===== config.mk =====
export PLATFORM = asap7
export DESIGN_NAME = dcache_refill_ctrl
export DESIGN_NICKNAME = d
export VERILOG_FILES = /design/src/rtl/dcache_refill_ctrl.sv
export SDC_FILE = /design/constraint.sdc
export NUM_CORES = 1
export LEC_CHECK = 0
export BUFFER_PORTS_ARGS = -buffer_cell BUFx2_ASAP7_75t_R
export CAP_MARGIN = 30
export CORE_MARGIN = 1
export CORE_UTILIZATION = 40
export CORNER = TC
export CTS_CLUSTER_DIAMETER = 40
export DETAILED_ROUTE_END_ITERATION = 6
export GPL_ROUTABILITY_DRIVEN = 0
export PLACE_DENSITY = 0.66
export REMOVE_ABC_BUFFERS = 1
export SLEW_MARGIN = 30
export SYNTH_ARGS = -nofsm -noshare
export SYNTH_HDL_FRONTEND = slang
export SYNTH_SLANG_ARGS = --single-unit

===== constraint.sdc =====
# times in ps, capacitances in fF
create_clock -name clk0 -period 1190 [get_ports clk0]
set_input_delay 178.5 -clock clk0 [delete_from_list [all_inputs] [get_ports clk0]]
set_output_delay 178.5 -clock clk0 [all_outputs]
set_load 10 [all_outputs]

===== src/rtl/dcache_refill_ctrl.sv =====
// dcache_refill_ctrl
// Miss-handling and replacement controller for a 4-way, 32-set data cache.
// It performs host lookups, fills read misses from the external bus into a
// victim way chosen by per-set pseudo-LRU, and writes through to the bus.
// It owns the per-set valid bits and PLRU state.
//
// Ports
//   clk0, reset        : clock (rising edge), asynchronous active-high reset
//   host_req/cmd/addr/wdata -> host request (cmd 001 = read, 010 = write)
//   host_ack/err/rdata <- one-cycle completion; err = bus timeout
//   inv_all            : invalidate every line (only honoured when idle)
//   tag_match, way_rdata : per-way tag compare and selected way data from the array
//   hit_way            : way selected for the array read mux
//   arr_we/way/set/data: array write port
//   bus_req/addr/cmd/wdata, bus_grant, bus_rdata, bus_rvalid : external bus
module dcache_refill_ctrl #(
  parameter int padd_size      = 24,
  parameter int data_size      = 32,
  parameter int cmd_size       = 3,
  parameter int timeout_cycles = 255
) (
  input  logic                 clk0,
  input  logic                 reset,
  input  logic                 host_req,
  input  logic [cmd_size-1:0]  host_cmd,
  input  logic [padd_size-1:0] host_addr,
  input  logic [data_size-1:0] host_wdata,
  output logic                 host_ack,
  output logic                 host_err,
  output logic [data_size-1:0] host_rdata,
  input  logic                 inv_all,
  input  logic [3:0]           tag_match,
  input  logic [data_size-1:0] way_rdata,
  output logic [1:0]           hit_way,
  output logic                 arr_we,
  output logic [1:0]           arr_way,
  output logic [4:0]           arr_set,
  output logic [data_size-1:0] arr_data,
  output logic                 bus_req,
  input  logic                 bus_grant,
  output logic [padd_size-1:0] bus_addr,
  output logic [cmd_size-1:0]  bus_cmd,
  output logic [data_size-1:0] bus_wdata,
  input  logic [data_size-1:0] bus_rdata,
  input  logic                 bus_rvalid
);

  localparam logic [cmd_size-1:0] CmdRead  = cmd_size'(1);
  localparam logic [cmd_size-1:0] CmdWrite = cmd_size'(2);
  // The wait ends on the edge that brings the count up to timeout_cycles.
  localparam logic [7:0] TimeoutLast = 8'(timeout_cycles - 1);

  typedef enum logic [2:0] {IDLE, LOOKUP, BUS_REQ, BUS_WAIT, FILL, RESPOND} state_e;

  state_e               state_q;
  logic [cmd_size-1:0]  cmd_q;
  logic [padd_size-1:0] addr_q;
  logic [data_size-1:0] wdata_q;
  logic [data_size-1:0] fillData_q;
  logic [data_size-1:0] hostRdata_q;
  logic [1:0]           victim_q;
  logic [7:0]           timeoutCnt_q;
  logic                 busReq_q;
  logic                 ack_q;
  logic                 err_q;
  logic [3:0]           valid_q [32];
  logic [2:0]           plru_q  [32];

  logic [4:0] setIdx;
  logic [3:0] hitVec;
  logic       hitAny;
  logic [1:0] hitWay;
  logic [1:0] victimWay;
  logic [2:0] curPlru;
  logic [3:0] curValid;

  assign setIdx   = addr_q[4:0];
  assign curValid = valid_q[setIdx];
  assign curPlru  = plru_q[setIdx];
  assign hitVec   = tag_match & curValid;
  assign hitAny   = |hitVec;

  // PLRU tree: bit 0 points at the half to replace next, bits 1/2 pick
  // within the lower/upper pair. Touching a way points both levels away.
  function automatic logic [2:0] plruTouch(input logic [2:0] p, input logic [1:0] w);
    logic [2:0] n;
    n    = p;
    n[0] = ~w[1];
    if (!w[1]) n[1] = ~w[0];
    else       n[2] = ~w[0];
    return n;
  endfunction

  // Lowest-index matching valid way drives the array read mux.
  always_comb begin
    hitWay = 2'd0;
    if      (hitVec[0]) hitWay = 2'd0;
    else if (hitVec[1]) hitWay = 2'd1;
    else if (hitVec[2]) hitWay = 2'd2;
    else if (hitVec[3]) hitWay = 2'd3;
  end

  // Empty ways are always filled first; only a full set consults the PLRU tree.
  always_comb begin
    victimWay = 2'd0;
    if      (!curValid[0]) victimWay = 2'd0;
    else if (!curValid[1]) victimWay = 2'd1;
    else if (!curValid[2]) victimWay = 2'd2;
    else if (!curValid[3]) victimWay = 2'd3;
    else if (!curPlru[0])  victimWay = {1'b0, curPlru[1]};
    else                   victimWay = {1'b1, curPlru[2]};
  end

  // The write-hit update has to land in the LOOKUP cycle itself because it
  // depends on this cycle's tag compare, so the array port is combinational.
  always_comb begin
    arr_we   = 1'b0;
    arr_way  = 2'd0;
    arr_set  = 5'd0;
    arr_data = '0;
    if (state_q == LOOKUP && cmd_q == CmdWrite && hitAny) begin
      arr_we   = 1'b1;
      arr_way  = hitWay;
      arr_set  = setIdx;
      arr_data = wdata_q;
    end else if (state_q == FILL) begin
      arr_we   = 1'b1;
      arr_way  = victim_q;
      arr_set  = setIdx;
      arr_data = fillData_q;
    end
  end

  assign hit_way    = hitWay;
  assign host_ack   = ack_q;
  assign host_err   = err_q;
  assign host_rdata = hostRdata_q;
  assign bus_req    = busReq_q;
  assign bus_addr   = busReq_q ? addr_q  : '0;
  assign bus_cmd    = busReq_q ? cmd_q   : '0;
  assign bus_wdata  = busReq_q ? wdata_q : '0;

  // Main controller. The ack/err/rdata registers default back to zero every
  // cycle so the response is a single-cycle pulse set on entry to RESPOND.
  always_ff @(posedge clk0 or posedge reset) begin
    if (reset) begin
      state_q      <= IDLE;
      cmd_q        <= '0;
      addr_q       <= '0;
      wdata_q      <= '0;
      fillData_q   <= '0;
      hostRdata_q  <= '0;
      victim_q     <= 2'd0;
      timeoutCnt_q <= 8'd0;
      busReq_q     <= 1'b0;
      ack_q        <= 1'b0;
      err_q        <= 1'b0;
      for (int s = 0; s < 32; s++) begin
        valid_q[s] <= 4'd0;
        plru_q[s]  <= 3'd0;
      end
    end else begin
      ack_q       <= 1'b0;
      err_q       <= 1'b0;
      hostRdata_q <= '0;
      case (state_q)
        IDLE: begin
          if (inv_all) begin
            for (int s = 0; s < 32; s++) begin
              valid_q[s] <= 4'd0;
              plru_q[s]  <= 3'd0;
            end
          end else if (host_req) begin
            cmd_q   <= host_cmd;
            addr_q  <= host_addr;
            wdata_q <= host_wdata;
            if (host_cmd == CmdRead || host_cmd == CmdWrite) begin
              state_q <= LOOKUP;
            end else begin
              ack_q   <= 1'b1;
              state_q <= RESPOND;
            end
          end
        end
        LOOKUP: begin
          if (hitAny) plru_q[setIdx] <= plruTouch(curPlru, hitWay);
          if (cmd_q == CmdRead && hitAny) begin
            hostRdata_q <= way_rdata;
            ack_q       <= 1'b1;
            state_q     <= RESPOND;
          end else begin
            victim_q <= victimWay;
            busReq_q <= 1'b1;
            state_q  <= BUS_REQ;
          end
        end
        BUS_REQ: begin
          if (bus_grant) begin
            if (cmd_q == CmdWrite) begin
              busReq_q <= 1'b0;
              ack_q    <= 1'b1;
              state_q  <= RESPOND;
            end else begin
              timeoutCnt_q <= 8'd0;
              state_q      <= BUS_WAIT;
            end
          end
        end
        BUS_WAIT: begin
          if (bus_rvalid) begin
            fillData_q <= bus_rdata;
            busReq_q   <= 1'b0;
            state_q    <= FILL;
          end else if (timeoutCnt_q == TimeoutLast) begin
            busReq_q <= 1'b0;
            ack_q    <= 1'b1;
            err_q    <= 1'b1;
            state_q  <= RESPOND;
          end else begin
            timeoutCnt_q <= timeoutCnt_q + 8'd1;
          end
        end
        FILL: begin
          valid_q[setIdx][victim_q] <= 1'b1;
          plru_q[setIdx]            <= plruTouch(curPlru, victim_q);
          hostRdata_q               <= fillData_q;
          ack_q                     <= 1'b1;
          state_q                   <= RESPOND;
        end
        RESPOND: state_q <= IDLE;
        default: state_q <= IDLE;
      endcase
    end
  end

endmodule


Yosys cells after proc, flatten, opt, wreduce, memory -nomap -nowiden

Index checks and enable logic that the tools add are counted.

$add $sub $neg: 1
Order comparisons: 4
Equal/unequal tests: 20
Muxes and demuxes: 81
Bitwise gates (word level): 9
Reductions and logical operators: 20

Operators with widths:

| kind                                                             | count |
|---|---|
| 96-bit one-hot mux with 3 select lines                           | 1 |
| 128-bit one-hot mux with 2 select lines                          | 1 |
| 96-bit bitwise mux                                               | 2 |
| 96-bit two-way mux                                               | 2 |
| 128-bit two-way mux                                              | 1 |
| 32-bit two-way mux                                               | 4 |
| 128-bit bitwise OR                                               | 1 |
| 32-bit one-hot mux with 2 select lines                           | 1 |
| 3-bit two-way mux                                                | 12 |
| 8-bit two-way mux                                                | 4 |
| 1-bit two-way mux                                                | 27 |
| 24-bit two-way mux                                               | 1 |
| 2-bit two-way mux                                                | 11 |
| 4-bit binary-select mux with 5-bit select                        | 1 |
| 4-bit demux with 5-bit select                                    | 1 |
| 2-bit inequality test (second input constant)                    | 10 |
| 8-bit one-hot mux with 2 select lines                            | 1 |
| 3-bit binary-select mux with 5-bit select                        | 1 |
| 3-bit demux with 5-bit select                                    | 1 |
| 3-bit one-hot mux with 5 select lines                            | 1 |
| 3-bit by 2-bit == test with 1-bit output (second input constant) | 4 |
| 4-bit two-way mux                                                | 3 |
| 5-bit two-way mux                                                | 2 |
| 5-bit AND reduction                                              | 2 |
| 24 further kinds                                                 | 40 |

Register bits after elaboration: 363
Input port bits: 133
Logic and storage cells: 210

Logic depth before layout (Yosys ltp)

Gate-level depths: netlist of the first run.

Word-level depth: 16
Depth in mapped cells: 14
Mapped depth without buffers: 9

Worst setup path after synthesis of the first run

OpenSTA, ideal clock, no wires.

Kind: register -> output
Start: reg addr_q[1]
End: out arr_way[1]
Data arrival time: 444.4 ps
Setup slack: 567.1 ps
Stages on the path, launching flop included: 12
Buffers on the path: 3
Cell sequence: DFFASRHQNx1 BUFx12f BUFx12f BUFx3 OA211x2 OA21x2 OR4x1 OA21x2 AO21x1 NAND2x1 INVx1 AO32x1

Word-level cells in the longest chain between the ends: 10

Ends and longest elaborated chain:

| item                                                       | line | RTL |
|---|---|---|
| from (decl)                                                | 57   | `logic [padd_size-1:0] addr_q;` |
| from (signal assigned)                                     | 175  | `addr_q <= host_addr;` |
| 5-bit inverter with 6-bit output (not written as such) (*) | 78   | `assign curValid = valid_q[setIdx];` |
| 4-bit binary-select mux with 5-bit select (*)              | 78   |  |
| 4-bit two-way mux (not written as such) (*) (2 in series)  | 78   |  |
| 4-bit AND (*)                                              | 80   | `assign hitVec = tag_match & curValid;` |
| 2-bit two-way mux                                          | 100  | `else if (hitVec[3]) hitWay = 2'd3;` |
| 2-bit two-way mux                                          | 99   | `else if (hitVec[2]) hitWay = 2'd2;` |
| 2-bit two-way mux                                          | 98   | `else if (hitVec[1]) hitWay = 2'd1;` |
| 2-bit two-way mux (*)                                      | 97   | `if (hitVec[0]) hitWay = 2'd0;` |
| named net hit_way[1]                                       | 34   | `output logic [1:0] hit_way,` |
| 2-bit two-way mux (*)                                      | 121  | `if (state_q == LOOKUP && cmd_q == CmdWrite && hitAny) begin` |
| to (decl)                                                  | 36   | `output logic [1:0] arr_way,` |

Mark *: on every way through the listed nets, which the timed path passes. The rest lies on a longest branch. The select of a mux whose other input is x is not followed.

Final worst setup path of the first run

Start: reg addr_q[1]
End: out arr_way[1]

Word-level cells in the longest chain between the ends: 10

Ends and longest elaborated chain:

| item                                                       | line |
|---|---|
| 5-bit inverter with 6-bit output (not written as such) (*) | 78 |
| 4-bit binary-select mux with 5-bit select (*)              | 78 |
| 4-bit two-way mux (not written as such) (*) (2 in series)  | 78 |
| 4-bit AND (*)                                              | 80 |
| 2-bit two-way mux                                          | 100 |
| 2-bit two-way mux                                          | 99 |
| 2-bit two-way mux                                          | 98 |
| 2-bit two-way mux                                          | 97 |
| 2-bit two-way mux (*)                                      | 121 |

Mark *: on every way between the ends. The rest lies on a longest branch, timed or not. The select of a mux whose other input is x is not followed.

==> results of run 1 <==
==> cell families after synthesis <==
kind of cell           count (synthesis)  share of synthesized area, %
AND/OR/NAND/NOR                      685                         19.09
flip-flops                           363                         43.54
other                                  1                       0.01384
AO/OA/AOI/OAI                        806                         28.81
buffers and inverters                417                         8.294
XOR/XNOR                               5                        0.2537
==> sequential cells by signal, summed over array words and instances, names as in the netlist, 2 cells and up <==
register and flops:
fillData_q 32, wdata_q 32, addr_q 24, host_rdata 32, state_q 3, victim_q 2, timeoutCnt_q 8, plru_q 96
valid_q 128, cmd_q 3
==> area by class of cell <==
class | count | area, sq um
fillers | 3836 | 419.5
tie cells | 363 | 15.88
inverters | 225 | 9.929
repair buffers | 313 | 30.21
clock buffers | 29 | 7.348
well taps | 258 | 7.523
multi-input cells | 1496 | 152.2
clock inverters | 8 | 0.6707
flip-flops and latches | 363 | 137.6
==> power by group through the flow <==
stage / clock (uW) / sequential, uW / combinational (uW)
after floorplan: 0 / 523 / 958
after CTS: 263 / 487 / 1200
final: 262 / 488 / 1240
after detailed placement: 0 / 493 / 1200
after global routing: 274 / 493 / 1280
after global placement: 0 / 493 / 1170
==> per-stage QoR <==
stage / power, uW / util, % / instances / cell area [sq um] / setup slack [ps]
global route: 2042 / 46.28 / 3055 / 361.4 / 204.2
CTS: 1948 / 45.52 / 3038 / 355.4 / 221.8
floorplan: 1480 / - / 2447 / 315.6 / -358.7
detailed placement: 1688 / 44.49 / 3001 / 347.4 / 326.2
finish: 1993 / 46.28 / 3055 / 361.4 / 207.3
global placement: 1662 / 44.15 / 2990 / 344.8 / 368.0
==> worst max path at each step <==
stage,cells past startpoint,startpoint,end
after global routing,13,addr_q[1],arr_way[1]
after floorplan,9,addr_q[1],arr_we
final,13,addr_q[1],arr_way[1]
after CTS,13,addr_q[1],arr_set[4]
after detailed placement,13,addr_q[1],arr_set[4]
after global placement,11,addr_q[1],arr_set[4]
==> cells in the final DEF, fill, tap and decap left out, types with 5 or more instances in the layout <==
master,instances
INVx1,222
AO22x2,58
NOR2x1,224
BUFx10,6
OR3x1,16
OAI22x1,32
BUFx2,272
OR4x1,15
AND2x2,117
BUFx16f,25
OR2x2,25
BUFx3,10
OA21x2,274
BUFx24,10
DFFASRHQNx1,363
OAI21x1,9
BUFx8,5
AOI21x1,14
INVx3,7
BUFx6f,11
TIEHIx1,363
AO21x1,105
OA211x2,87
AND3x1,46
NAND2x1,237
AO32x1,143
AO22x1,71
==> metal layers <==
| layer | wire [um] | vias to the layer above |
|---|---|---|
| M1 | - | 8539 |
| M2 | 3022 | 14040 |
| M3 | 4246 | 2173 |
| M4 | 1307 | 263 |
| M5 | 350 | 4 |
| M6 | 5 | 2 |
| M7 | 0 | - |
==> worst max-delay path: cells and delay by family (launching register included) <==
| family | cells | cell delay, ps |
|---|---|---|
| buffers and inverters | 6 | 253 |
| AO/OA/AOI/OAI | 5 | 193 |
| AND/OR/NAND/NOR | 2 | 65 |
| flip-flops | 1 | 113 |
==> flow_summary.ini, run 1 <==
[worst_setup_path]
cp-end-kind = primary output
reg2reg_setup_slack_ps = 402
worstSetupStartpointType = register
reg2reg_depth = 14
worstPathRequired_ps = 1012
worstPathArrival_ps = 804
slowest_delay_ps = 113
critPathKind = register to primary output
path_max_fanout = 85
r2r-start = addr_q[1]
r2r_end = plru_q[94]
cpMaxStageDelayCell = DFFASRHQNx1
cp_cell_sequence = BUFx10, BUFx24, BUFx24, OA211x2, OA21x2, OR4x1, OA21x2, AO21x1, NAND2x1, BUFx3, INVx1, AO32x1, BUFx2

[place]
dp.final_hpwl_um = 6042
io_buffers = 268

[floorplan]
die-height_um = 30.11
rows = 103
start_util_pct = 40.48
core_sq_um = 780.9
fp.dieW_um = 30.11
boundaryPins = 269
dieArea_sq_um = 906.6

[sta]
fin_worst_skew_ps = 11.16
fin_crit_ps = 982.7
setup-tns-final_ps = 0
grt_setup_unrepaired = no
setup_viol = 0
max-slew-margin-rel_pct = 27.26
worstMarginPinSlew_ps = 232.8
slew_viol_final = 0
hold_violations = 0
clock.fmax_mhz = 1018
whs_ps = 70.12
finalCritPeriodShare_pct = 82.58

[route]
vias = 25030
routed_wl_um = 8931
first_iter_violations = 638
drcViolationCount = 0
ant_nets = 0
wl_per_cell_um = 2.923
avgViaCountPerCell = 8.191
first_pass_iters = 5

[clocking]
clock_path_buffers = 3
cts_resized = 0
htree_levels = 1
cts_sinks = 363
post-cts-setup-buffers = 0
tritoncts = done
clock_latency_ps = 97
cts-root-buf = BUFx8
postCtsHoldBufs = 0
numCtsBuffers = 21
path_clk_slew_ps = 22

[power]
switching_share_pct = 51.96
power.switching_uw = 1036
peakVddDrop_uv = 2701
power_frac_comb_pct = 62.3
power_leakage_uw = 0.2813
internal_power_uw = 957.1
p_per_area_nw_per_um2 = 5515
pwr-share-clk_pct = 13.2
seqPwrFrac_pct = 24.5

[logic_synthesis]
synth.distinct_cells = 41
synth_most_common_cell = DFFASRHQNx1
netlist.top_cell.by_area = DFFASRHQNx1
yosys-top-cells-count = DFFASRHQNx1, OA21x2, NAND2x1, NOR2x1, INVx1
syn-mean-instance-area_sq_um = 0.1388
ys_warn_count = 1
seq_area_frac_synth_pct = 43.54
synth_area_leaders = DFFASRHQNx1, OA21x2, NAND2x1
ys.flop_type = DFFASRHQNx1
synth_area_sq_um = 316.1
synth_top_area_share_pct = 43.54
ys_ff_latch = 363
async_flop_share_pct = 100.0
synth_cells = 2277

[grt]
grt_use_m3_pct = 22.58
grt_remaining_overflow = 0
grt_pass1_vias = 22120
grt_pass1_wl_um = 13120
grt_usage_pct = 11.50
use_m2_pct = 26.61
grt_max_degree = 129
gr-max-usage-layer = M2
grt_use_m4_pct = 4.458

[outcome]
status = finished, final reports clean

[hold_path]
holdPathStages = 2
hp-class = register to register
holdPathEnd = valid_q[37]
hp-start = valid_q[37]

[cells_and_area]
diodes = 0
layout-drive-gt1-share_pct = 33.29
final_nets = 2916
syn2layout_area_growth_pct = 14.34

[run]
max_cap_viol_count = 0
(Power assumes the default switching activity.)
==> run 2, diff against run 1 <==
==> constraint.sdc (replaced) <==
# times in ps, capacitances in fF
create_clock -name clk0 -period 880 [get_ports clk0]
set_input_delay 132 -clock clk0 [delete_from_list [all_inputs] [get_ports clk0]]
set_output_delay 132 -clock clk0 [all_outputs]
set_load 10 [all_outputs]
==> flow_summary.ini, run 2 (synthesized netlist as in run 1, its figures left out) <==
[outcome]
status = finished, final reports clean

[sta]
hold_violations = 0
clock.fmax_mhz = 1226
setup_viol = 0
grt_setup_unrepaired = no
slew_viol_final = 0
fin_crit_ps = 815.4
whs_ps = 47.86
finalCritPeriodShare_pct = 92.66
setup-tns-final_ps = 0
max-slew-margin-rel_pct = 34.71
fin_worst_skew_ps = 10.80
worstMarginPinSlew_ps = 208.9
setup_ws_ps = 64.60

[route]
wl_per_cell_um = 2.891
first_iter_violations = 662
first_pass_iters = 4
ant_nets = 0
drcViolationCount = 0
avgViaCountPerCell = 8.178
routed_wl_um = 8805
vias = 24910

[worst_setup_path]
reg2reg_depth = 10
worstSetupStartpointType = register
r2r-start = addr_q[4]
cpMaxStageDelayCell = DFFASRHQNx1
critPathKind = register to primary output
path_max_fanout = 32
cpMostUsedCell = OA21x2
cp_cell_sequence = INVx1, AND3x1, OA21x2, OR4x1, OA21x2, AOI21x1, AO21x2, BUFx3, OAI22x1, BUFx2
r2r_end = plru_q[9]
cp-end-kind = primary output
worstPathArrival_ps = 683
slowest_delay_ps = 114
worstPathRequired_ps = 748
reg2reg_setup_slack_ps = 146

[cells_and_area]
reg_top3 = valid_q (128), plru_q (96)
largest_reg_flops = 128
largest_register = valid_q
final_cell_mix = DFFASRHQNx1, TIEHIx1, OA21x2
diodes = 0
final_nets = 2907
post-route-util_pct = 46.05
layout-drive-gt1-share_pct = 33.11
syn2layout_area_growth_pct = 13.77

[clocking]
clock_path_buffers = 3
post-cts-setup-buffers = 0
clock_latency_ps = 96
cts_resized = 0
numCtsBuffers = 21
postCtsHoldBufs = 0
tritoncts = done
cts_sinks = 363
htree_levels = 1
cts-root-buf = BUFx8
path_clk_slew_ps = 22

[grt]
grt_remaining_overflow = 0
grt_pass1_wl_um = 12960
grt_max_degree = 176
grt_pass1_vias = 22020
grt_usage_pct = 11.35

[floorplan]
start_util_pct = 40.48
fp.dieW_um = 30.11
core_sq_um = 780.9
rows = 103
dieArea_sq_um = 906.6
die-height_um = 30.11
boundaryPins = 269

[hold_path]
hp-class = primary input to asynchronous set/reset pin

[place]
dp.final_hpwl_um = 5914
io_buffers = 268
dp_slack_ps = 191.1

[power]
p_per_area_nw_per_um2 = 7438
peakVddDrop_uv = 4081
power_leakage_uw = 0.2752

[run]
max_cap_viol_count = 0
run 2: worst max path at each step:
stage	slack (ps)	from	endpoint
final	65	addr_q[4]	arr_data[28]
after global routing	48	addr_q[4]	arr_data[28]
after CTS	85	addr_q[4]	arr_data[28]
after detailed placement	191	addr_q[4]	arr_data[28]
after global placement	202	addr_q[4]	arr_data[18]
after floorplan	-622	addr_q[1]	arr_we
run 2: cell type report:
class | instances | area, sq um
tie cells | 363 | 15.88
repair buffers | 304 | 27.41
clock inverters | 9 | 1.516
well taps | 258 | 7.523
fillers | 3820 | 421.3
clock buffers | 28 | 7.509
flip-flops and latches | 363 | 137.6
inverters | 225 | 9.944
multi-input cells | 1496 | 152.2
run 2: metrics by stage:
stage                     total power, uW  cells  cell area (sq um)
after floorplan                      2002   2447              315.6
after global placement               2251   2994              345.3
after detailed placement             2266   2997              345.8
after CTS                            2631   3034              354.8
after global routing                 2748   3046              359.6
final                                2675   3046              359.6
run 2: worst max-delay path: cells and delay by family, from the launching register on:
kind	cells	cell delay [ps]
compound gates	5	146
simple gates	2	121
flops	1	114
buf+inv	3	154
run 2: per-layer routing:
metal,global-route usage [%],wire length (um)
M7,0.07399,6
M6,0.006864,5
M5,2.711,324
M4,4.611,1278
M3,22.42,4219
M2,26.04,2970
run 2: power breakdown:
part / switching (uW) / total, uW / internal (uW)
Clock: 182 / 367 / 185
Combinational: 1090 / 1650 / 563
Sequential: 122 / 655 / 533
Total: 1390 / 2670 / 1280
==> run 3, diff against run 2 <==
--- a/config.mk
+++ b/config.mk
@@ -7,6 +7,7 @@
 export LEC_CHECK = 0
 export BUFFER_PORTS_ARGS = -buffer_cell BUFx2_ASAP7_75t_R
 export CAP_MARGIN = 30
+export CORE_ASPECT_RATIO = 1.4
 export CORE_MARGIN = 1
 export CORE_UTILIZATION = 40
 export CORNER = TC
==> flow_summary.ini, run 3 (synthesized netlist as in run 1, its figures left out) <==
[floorplan]
core_sq_um = 780.9
rows = 122
start_util_pct = 40.48
fp.dieW_um = 25.76
dieArea_sq_um = 908.2
die-height_um = 35.26
boundaryPins = 269

[worst_setup_path]
r2r_end = plru_q[16]
reg2reg_setup_slack_ps = 168
cpMaxStageDelayCell = DFFASRHQNx1
critPathKind = register to primary output
cp-end-kind = primary output
crit_buf_inv = 3
crit_start = addr_q[4]
worstSetupStartpointType = register
slowest_delay_ps = 113
endpoint = arr_data[15]
path_max_fanout = 32
worstPathArrival_ps = 675
r2r-start = addr_q[4]
critical_path_cell_count = 10
worstPathRequired_ps = 748
cpLargestDelayFamily = buffers and inverters
reg2reg_depth = 10
cp_cell_sequence = INVx1, AND3x1, OA21x2, OR4x1, OR2x2, AOI21x1, AO21x2, BUFx3, OAI22x1, BUFx2

[clocking]
cts_sinks = 363
clock_latency_ps = 96
cts-root-buf = BUFx8
cts_resized = 0
numCtsBuffers = 20
clock_path_buffers = 3
post-cts-setup-buffers = 0
tritoncts = done
postCtsHoldBufs = 0
path_clk_slew_ps = 24
htree_levels = 1

[power]
peakVddDrop_uv = 3358
p_per_area_nw_per_um2 = 7433
power_leakage_uw = 0.2704

[sta]
setup-tns-final_ps = 0
grt_setup_unrepaired = no
fin_worst_skew_ps = 13.04
clock.fmax_mhz = 1239
whs_ps = 50.39
max-slew-margin-rel_pct = 30.99
fin_crit_ps = 807.1
hold_violations = 0
setup_viol = 0
finalCritPeriodShare_pct = 91.72
slew_viol_final = 0
worstMarginPinSlew_ps = 220.8
setup_ws_ps = 72.87

[cells_and_area]
largest_reg_flops = 128
final_nets = 2905
post-route-util_pct = 45.62
diodes = 0
final_cell_mix = DFFASRHQNx1, TIEHIx1, OA21x2, BUFx2, NAND2x1
largest_register = valid_q
final_area_sq_um = 356.2
reg_top3 = valid_q (128), plru_q (96)
syn2layout_area_growth_pct = 12.69
layout-drive-gt1-share_pct = 33.03

[hold_path]
holdPathStages = 2
hp-class = primary input to register
hp-start = way_rdata[11]

[place]
placed_area_sq_um = 346.1
dp.final_hpwl_um = 6349
dp_slack_ps = 185.2
io_buffers = 268

[route]
wl_per_cell_um = 2.952
first_iter_violations = 666
ant_nets = 0
drcViolationCount = 0
avgViaCountPerCell = 8.181
vias = 24780
routed_wl_um = 8941
first_pass_iters = 4

[outcome]
status = finished, final reports clean

[grt]
grt_pass1_vias = 21940
grt_remaining_overflow = 0
grt_usage_pct = 11.44
grt_pass1_wl_um = 13060
grt_max_degree = 130

[run]
max_cap_viol_count = 0
run 3: cell count changes in the layout (fill, tap and decap cells not counted), moves of 3 or more:
cell          previous run  this run
INVx4                    1         4
INVx3                    5         2
CKINVDCx5p33             3         0
BUFx24                   9         3
BUFx2                  269       274
BUFx10                   8         5
BUFx6f                   6        10
run 3: worst reg2reg max path, delay by kind of cell (launching register included):
family	cells	stage delay, ps
AO/OA/AOI/OAI	4	191
buffers and inverters	2	141
flip-flops	1	111
AND/OR/NAND/NOR	4	250
run 3: worst min-delay path by stage:
stage / endpoint
CTS: host_err
detailed placement: valid_q[22]
global placement: plru_q[5]
finish: host_rdata[11]
floorplan: valid_q[1]
global route: host_err
run 3: per-stage QoR:
step	total power, uW	std cells
floorplan	2002	2447
global placement	2248	2984
CTS	2612	3023
global route	2715	3029
detailed placement	2264	2988
finish	2648	3029
run 3: layer usage:
layer / vias to the layer above / wire length (um) / global-route usage [%]
M3: 2103 / 4611 / 24.82
M7: - / 0 / 0
M4: 202 / 1229 / 4.587
M6: 0 / 1 / 0
M5: 6 / 251 / 2.353
M1: 8516 / - / -
M2: 13950 / 2847 / 23.92
run 3: final cells by class:
cell class                      count  area (sq um)
Fill cell                        3879         424.7
Multi-Input combinational cell   1496         152.2
Sequential cell                   363         137.6
Timing Repair Buffer              303         25.57
Tie cell                          363         15.88
Inverter                          225         9.944
Clock buffer                       31         7.523
Tap cell                          244         7.115
Clock inverter                      4        0.3353
run 3: power by group:
group	switching (uW)	leakage, uW	internal [uW]
combinational	1080	0.202	549
sequential	133	0.0562	533
clock	172	0.0119	178
total	1390	0.270	1260
